--- src/rtl/chiplib_pri_queue_ingress.sv ---
// chiplib_pri_queue_ingress
// Merges NumSources ready/valid producers into the priority queue push port
// using round-robin arbitration, with the winner held in a one-entry output
// register so downstream timing is fully decoupled from the sources.
// Optional feature: define CHIPLIB_PRI_QUEUE_INGRESS_AGING_EN to give every
// source a saturating wait counter whose shifted value is added to the
// captured priority (arbitration order is unaffected by aging).
module chiplib_pri_queue_ingress #(
    parameter int NumSources    = 4,
    parameter int DataWidth     = 64,
    parameter int PriorityWidth = 16,
    parameter int AgeWidth      = 8,
    parameter int AgeShift      = 2
) (
    input  logic                                clk,
    input  logic                                rst_n,
    input  logic [NumSources*DataWidth-1:0]     src_data,
    input  logic [NumSources*PriorityWidth-1:0] src_pri,
    input  logic [NumSources-1:0]               src_valid,
    output logic [NumSources-1:0]               src_ready,
    output logic [DataWidth-1:0]                push_data,
    output logic [PriorityWidth-1:0]            push_pri,
    output logic [$clog2(NumSources)-1:0]       push_src,
    output logic                                push_valid,
    input  logic                                push_ready
);

    localparam int IdxW = $clog2(NumSources);

    // Reject configurations the arbiter and aging math are not built for.
    if (NumSources < 2 || AgeWidth < 1 || AgeShift < 0) begin : g_bad_cfg
        $error("chiplib_pri_queue_ingress: unsupported parameter set");
    end

    // Output slot state
    logic                     push_valid_q, push_valid_d;
    logic [DataWidth-1:0]     push_data_q, push_data_d;
    logic [PriorityWidth-1:0] push_pri_q, push_pri_d;
    logic [IdxW-1:0]          push_src_q, push_src_d;
    logic [IdxW-1:0]          rr_ptr_q, rr_ptr_d;

    // Arbitration
    logic                     load_en;
    logic                     grant_found;
    logic [IdxW-1:0]          grant_idx;
    logic [NumSources-1:0]    grant;
    logic                     handshake;
    int                       cand;
    logic [IdxW-1:0]          cand_idx;

    // Per-source unpacked views
    logic [DataWidth-1:0]     data_arr [NumSources];
    logic [PriorityWidth-1:0] pri_eff  [NumSources];

`ifdef CHIPLIB_PRI_QUEUE_INGRESS_AGING_EN
    // Wide enough that neither the priority nor the shifted age can overflow.
    localparam int SumW = ((PriorityWidth > AgeWidth) ? PriorityWidth : AgeWidth) + 1;
`endif

    for (genvar gi = 0; gi < NumSources; gi++) begin : g_src
        logic [PriorityWidth-1:0] pri_raw;

        assign data_arr[gi] = src_data[gi*DataWidth +: DataWidth];
        assign pri_raw      = src_pri[gi*PriorityWidth +: PriorityWidth];

`ifdef CHIPLIB_PRI_QUEUE_INGRESS_AGING_EN
        logic [AgeWidth-1:0] age_q, age_d;
        logic [SumW-1:0]     pri_sum;

        // Wait counter: clear when accepted, saturate while stalled, hold when idle.
        always_comb begin
            age_d = age_q;
            if (src_valid[gi] && src_ready[gi]) begin
                age_d = '0;
            end else if (src_valid[gi] && !(&age_q)) begin
                age_d = age_q + 1'b1;
            end
        end

        // Wait counter register.
        always_ff @(posedge clk or negedge rst_n) begin
            if (!rst_n) begin
                age_q <= '0;
            end else begin
                age_q <= age_d;
            end
        end

        assign pri_sum     = SumW'(pri_raw) + SumW'(age_q >> AgeShift);
        assign pri_eff[gi] = (pri_sum > SumW'({PriorityWidth{1'b1}})) ?
                             {PriorityWidth{1'b1}} : pri_sum[PriorityWidth-1:0];
`else
        assign pri_eff[gi] = pri_raw;
`endif
    end

    assign load_en = !push_valid_q || push_ready;

    // Round-robin search: first valid source at or after rr_ptr, wrapping.
    always_comb begin
        grant_found = 1'b0;
        grant_idx   = '0;
        cand        = 0;
        cand_idx    = '0;
        for (int k = 0; k < NumSources; k++) begin
            cand     = (int'(rr_ptr_q) + k) % NumSources;
            cand_idx = IdxW'(cand);
            if (!grant_found && src_valid[cand_idx]) begin
                grant_found = 1'b1;
                grant_idx   = cand_idx;
            end
        end
    end

    assign grant     = grant_found ? (NumSources'(1) << grant_idx) : '0;
    assign src_ready = grant & {NumSources{load_en & rst_n}};
    assign handshake = grant_found && load_en;

    // Slot and pointer next state: load on handshake, drain on pop.
    always_comb begin
        push_valid_d = push_valid_q;
        push_data_d  = push_data_q;
        push_pri_d   = push_pri_q;
        push_src_d   = push_src_q;
        rr_ptr_d     = rr_ptr_q;
        if (load_en) begin
            push_valid_d = handshake;
            if (handshake) begin
                push_data_d = data_arr[grant_idx];
                push_pri_d  = pri_eff[grant_idx];
                push_src_d  = grant_idx;
                rr_ptr_d    = (grant_idx == IdxW'(NumSources - 1)) ? '0 : grant_idx + 1'b1;
            end
        end
    end

    // Slot and pointer registers; reset drops any held item immediately.
    always_ff @(posedge clk or negedge rst_n) begin
        if (!rst_n) begin
            push_valid_q <= 1'b0;
            push_data_q  <= '0;
            push_pri_q   <= '0;
            push_src_q   <= '0;
            rr_ptr_q     <= '0;
        end else begin
            push_valid_q <= push_valid_d;
            push_data_q  <= push_data_d;
            push_pri_q   <= push_pri_d;
            push_src_q   <= push_src_d;
            rr_ptr_q     <= rr_ptr_d;
        end
    end

    assign push_valid = push_valid_q;
    assign push_data  = push_data_q;
    assign push_pri   = push_pri_q;
    assign push_src   = push_src_q;

endmodule

--- config.mk ---
export PLATFORM = asap7
export DESIGN_NAME = chiplib_pri_queue_ingress
export DESIGN_NICKNAME = d
export VERILOG_FILES = /design/src/rtl/chiplib_pri_queue_ingress.sv
export SDC_FILE = /design/constraint.sdc
export NUM_CORES = 1
export LEC_CHECK = 0
export CAP_MARGIN = 20
export CORE_ASPECT_RATIO = 1.2
export CORE_MARGIN = 1.2
export CORE_UTILIZATION = 50
export CORNER = TC
export DETAILED_ROUTE_END_ITERATION = 10
export DONT_BUFFER_PORTS = 1
export HOLD_SLACK_MARGIN = 5.0
export PLACE_DENSITY_LB_ADDON = 0.2
export SYNTH_ARGS = -nofsm -noshare
export SYNTH_HDL_FRONTEND = slang
export SYNTH_SLANG_ARGS = --single-unit
--- constraint.sdc ---
# times in ps, capacitances in fF
create_clock -name clk -period 480 [get_ports clk]
set_input_delay 48 -clock clk [delete_from_list [all_inputs] [get_ports clk]]
set_output_delay 48 -clock clk [all_outputs]
set_load 1 [all_outputs]
## Word-level counts from Yosys, hierarchy flattened

Cells that the tools add are included.

- Register bits: 85
- Bits of input ports: 327

- Add/sub/neg operators: 4
- $lt $le $gt $ge: 5
- Equality and inequality tests: 1
- Shifts and indexed selects: 1
- Multiplexer cells: 24
- Bitwise operators: 3
- Reductions and logical operators: 10

Operators with widths:

| cell | number |
|---|---|
| 64-bit binary-select mux with 2-bit select | 1 |
| 64-bit 2-to-1 mux | 2 |
| 16-bit binary-select mux with 2-bit select | 1 |
| 16-bit 2-to-1 mux | 2 |
| 2-bit by 3-bit < comparator with 1-bit output, second input constant | 4 |
| 2-bit 2-to-1 mux | 5 |
| 1-bit binary-select mux with 2-bit select | 4 |
| 1-bit 2-to-1 mux | 8 |
| 2-bit by 1-bit adder with 2-bit output, second input constant | 2 |
| 2-bit adder, second input constant | 2 |
| 4-bit bitwise AND | 1 |
| 1-bit logical AND | 4 |
| 1-bit logical NOT | 4 |
| 4-bit 2-to-1 mux | 1 |
| 1-bit by 2-bit << shifter with 4-bit output, first input constant | 1 |
| 3-bit greater-or-equal comparator, second input constant | 1 |
| 2-bit NOT with 3-bit output | 1 |
| 2-bit equality test, second input constant | 1 |
| 2-bit AND reduction | 1 |
| 1-bit bitwise AND | 1 |
| 1-bit logical OR | 1 |

## Longest topological paths before layout

- Word-level depth: 16
- Mapped depth: 8
- Gate-level depth less buffers: 5

## Worst setup path after synthesis

No wires, ideal clock.

- Path kind: reg-to-output
- Start: register rr_ptr_q[1]
- End: output port src_ready[1]
- Arrival: 263.0 ps
- Setup slack: 169.0 ps
- Cell stages (with the launch flop): 7
- Cell sequence: DFFASRHQNx1 INVx1 AOI221x1 OA21x2 BUFx3 BUFx2 AND3x1

- Word-level cells in the longest chain between the ends: 15
- Elaborated cells on any way between the ends: 28
- Classes of those cells: add/sub (3); shift (1); mux (17); bitwise (1); reduce/logical (6)

RTL lines:

| item | RTL line | text |
|---|---|---|
| start, declared | 40 | `logic [IdxW-1:0] rr_ptr_q, rr_ptr_d;` |
| start signal, assigned | 150 | `rr_ptr_q <= rr_ptr_d;` |
| parallel branches: the longest is 13 deep, another holds 2-bit by 1-bit adder with 2-bit output | n/a |  |
| 4-bit 2-to-1 mux (*) | 115 | `assign grant = grant_found ? (NumSources'(1) << grant_idx) : '0;` |
| 4-bit bitwise AND (*) | 116 | `assign src_ready = grant & {NumSources{load_en & rst_n}};` |
| end, declared | 20 | `output logic [NumSources-1:0] src_ready,` |

Every way passes the cells marked *. The select of a mux whose other input is x is not followed.

## Worst setup path after layout

- Start: register rr_ptr_q[1]
- End: output port src_ready[0]

Same word-level chain as after synthesis.

==> metrics.json <==
{
  "result_of_the_run": "finished, violations left",
  "failed_checks": "max-slew violations, negative setup slack",
  "share_comb_of_total_power": 0.590,
  "cp_top_family": "flip-flops",
  "worstMarginPinSlew_ps": 337,
  "timing_worst_setup_path_type": "reg -> out",
  "synth_async_sr_flop_share": 1.00,
  "max_freq_mhz": 2030,
  "multi_input_comb_area_sq_um": 63.1,
  "cts-htree-levels": 3,
  "post-route-min-period_ps": 491,
  "critPathMaxFanout": 117,
  "vias": 9665,
  "worst_setup_path_end_kind": "output port",
  "drtAntennaViolNets": 0,
  "drt-wirelength-per-cell_microns": 3.37,
  "timing.critical_path.required_ps": 432,
  "yosys-top-cells-area": "OA211x2_ASAP7_75t_R (34%), DFFASRHQNx1_ASAP7_75t_R (30%), OR4x1_ASAP7_75t_R (7.5%), BUFx2_ASAP7_75t_R (7.2%), AO21x1_ASAP7_75t_R (6.8%)",
  "cp_slowest_stage_delay_ps": 83,
  "clkLatencyLatePin_ps": 64,
  "final_core_util": 0.518,
  "die_boundary_width_microns": 15.9,
  "globalRouteTotalUtil": 0.130,
  "p_sw_mw": 0.570,
  "finish.instance_area_sq_um": 110,
  "clk_pin_slew_worst_paths_ps": 30,
  "hold_crit_path_type": "in -> reg",
  "ys_ff_latch": 85,
  "final_hold_viol_count": 0,
  "final.setup_skew_ps": 3.87,
  "route.detailed.vias_per_inst": 9.59,
  "setup_slack_ps": -11.4,
  "synthesis.area_per_instance_sq_um": 0.122,
  "clockRootBuffer": "BUFx4_ASAP7_75t_R",
  "p_leak_nw": 73.0,
  "drt_pre_antenna_iters": 4,
  "synth.yosys.warnings": 1,
  "tritoncts": "done",
  "route.final.wire_length_mm": 3.40,
  "worstSetupStartpointType": "register",
  "relSlewSlack": -0.0528,
  "synth_top_area_cell": "OA211x2_ASAP7_75t_R",
  "switching_share": 0.412,
  "post_dp_cell_area_sq_um": 108,
  "grt_setup_unrepaired": "no",
  "path_buf_inv": 2,
  "synthDominantCellAreaShare": 0.343,
  "core_region_area_sq_um": 213,
  "first_global_vias": 8547,
  "peakVddDrop_mv": 2.84,
  "die_y_microns": 18.6,
  "number_of_diodes_added_for_antenna_fixing": 0,
  "synth_cells": 890,
  "number_of_top_level_design_ports": 414,
  "synth-main-ff-cell": "DFFASRHQNx1_ASAP7_75t_R",
  "design.final.nets": 1214,
  "ff_latch_area_sq_um": 32.2,
  "report.final.slew_viol_count": 62,
  "pwr_density_cell_nw_per_um2": 12500,
  "cell_internal_pwr_mw": 0.815,
  "report.final.setup_viol": 2,
  "yosysSeqAreaShare": 0.296,
  "cp_data_arrival_time_ps": 443,
  "timing.critical_path.slowest_stage_cell": "DFFASRHQNx1_ASAP7_75t_R",
  "layout_worst_path_cycle_share": 1.02,
  "clock_power_share": 0.087,
  "detailedPlacementHpwl_mm": 2.35,
  "place.port_buffers": 0,
  "synth.distinct_cells": 25,
  "numClockSinks": 85,
  "cts-root-to-sink-buffers": 2,
  "floorplan.initialDensity": 0.510,
  "area_growth_syn_to_layout_pct": 1.49,
  "synth_area_sq_um": 109,
  "layout-drive-gt1-share": 0.417,
  "drc": 0,
  "power_frac_seq": 0.322,
  "rows": 59,
  "tns_ps": -17.7,
  "critical_path.cell_chain": "INVx1, NAND2x1, BUFx6f, OA21x2, AND4x1",
  "grt_max_degree": 118,
  "cap_viol_max_count": 0,
  "place_congestion": 0.572,
  "fill_cells": 1182,
  "detailedRoute.firstIterationViolations": 375,
  "dieArea_sq_um": 294,
  "first_pass_grt_wire_length_mm": 4.86,
  "numCtsBuffers": 9,
  "grt_overflow_total": 0
}
## cell usage after synthesis, types with 2 or more instances
cell type	number
OAI21x1_ASAP7_75t_R	2
AOI221x1_ASAP7_75t_R	2
AOI21x1_ASAP7_75t_R	2
AND3x1_ASAP7_75t_R	4
BUFx4f_ASAP7_75t_R	2
OA21x2_ASAP7_75t_R	6
DFFASRHQNx1_ASAP7_75t_R	85
BUFx3_ASAP7_75t_R	10
NAND2x1_ASAP7_75t_R	84
BUFx2_ASAP7_75t_R	107
BUFx6f_ASAP7_75t_R	3
INVx1_ASAP7_75t_R	88
AO221x1_ASAP7_75t_R	2
OR4x1_ASAP7_75t_R	80
OA211x2_ASAP7_75t_R	320
AO21x1_ASAP7_75t_R	84
## per-layer routing
layer	track usage	wire, microns	share of wire
M2	0.280	1080	0.32
M3	0.223	1400	0.41
M4	0.0707	557	0.16
M5	0.0801	360	0.11
M6	0	0	0
M7	0	0	0
## power by group through the flow
stage          logic [mW]  clock network [mW]  registers, mW
5_1_grt             0.852               0.129          0.453
3_3_place_gp        0.806                   0          0.451
4_1_cts             0.813               0.122          0.446
6_report            0.818               0.121          0.446
3_5_place_dp        0.806                   0          0.451
2_1_floorplan       0.763                   0          0.441
## layout by cell type (no fill, tap or decap), types with 3 or more instances in the layout
master                     n
OA211x2_ASAP7_75t_R      320
INVx1_ASAP7_75t_R         88
DFFASRHQNx1_ASAP7_75t_R   85
TIEHIx1_ASAP7_75t_R       85
NAND2x1_ASAP7_75t_R       84
AO21x1_ASAP7_75t_R        84
OR4x1_ASAP7_75t_R         80
BUFx3_ASAP7_75t_R         13
BUFx4_ASAP7_75t_R          9
BUFx6f_ASAP7_75t_R         7
OA21x2_ASAP7_75t_R         6
BUFx2_ASAP7_75t_R          5
AND3x1_ASAP7_75t_R         4
INVx4_ASAP7_75t_R          3
## stage by stage
| stage | std cells | setup slack, ps | power [mW] | hold slack, ps |
|---|---|---|---|---|
| 6_report | 1008 | -11.4 | 1.39 | 10.3 |
| 5_1_grt | 1008 | 2.34 | 1.43 | 5.04 |
| 4_1_cts | 1007 | 45.3 | 1.38 | 7.36 |
| 3_5_place_dp | 989 | 108 | 1.26 | 28.3 |
| 3_3_place_gp | 989 | 111 | 1.26 | 28.7 |
| 2_1_floorplan | 974 | 169 | 1.20 | 26.8 |
## state kept, by name (all words and copies together) (netlist names)
| name | count |
|---|---|
| push_data | 64 |
| push_pri | 16 |
| push_src | 2 |
| push_valid | 1 |
| rr_ptr_q | 2 |
## cell type report
class / instances / share of cell area
tie: 85 / 0.0337
tap: 118 / 0.0312
multi-input combinational: 593 / 0.572
timing repair buffer: 25 / 0.0238
clock inverter: 3 / 0.00238
inverter: 88 / 0.0349
clock buffer: 11 / 0.0108
sequential: 85 / 0.292
## what timing repair did
action	in CTS	in global routing
endpoints found under the setup margin	0	0
hold endpoints to repair	86	6
setup buffers	0	0
hold buffers	4	1
## logic make-up after synthesis
group,Yosys count,share of synthesized area
buffers and inverters,211,0.124
AO/OA/AOI/OAI,419,0.428
AND/OR/NAND/NOR,173,0.150
XOR/XNOR,1,0.00147
flip-flops,85,0.296
other,1,0.000402
## path summary, 6_finish.rpt
kind	start	end	slack, ps	cells past startpoint
min	src_data[105]	push_data[41]$_DFFE_PN0P_	10	2
max in group asynchronous	rst_n	push_data[42]$_DFFE_PN0P_	404	3
max	rr_ptr_q[1]$_DFFE_PN0P_	src_ready[0]	-11	5
max reg2reg	rr_ptr_q[1]$_DFFE_PN0P_	push_pri[9]$_DFFE_PN0P_	40	6
min in group asynchronous	rst_n	push_pri[13]$_DFFE_PN0P_	13	3
min reg2reg	push_src[0]$_DFFE_PN0P_	push_src[0]$_DFFE_PN0P_	77	2
(Power assumes the default switching activity.)
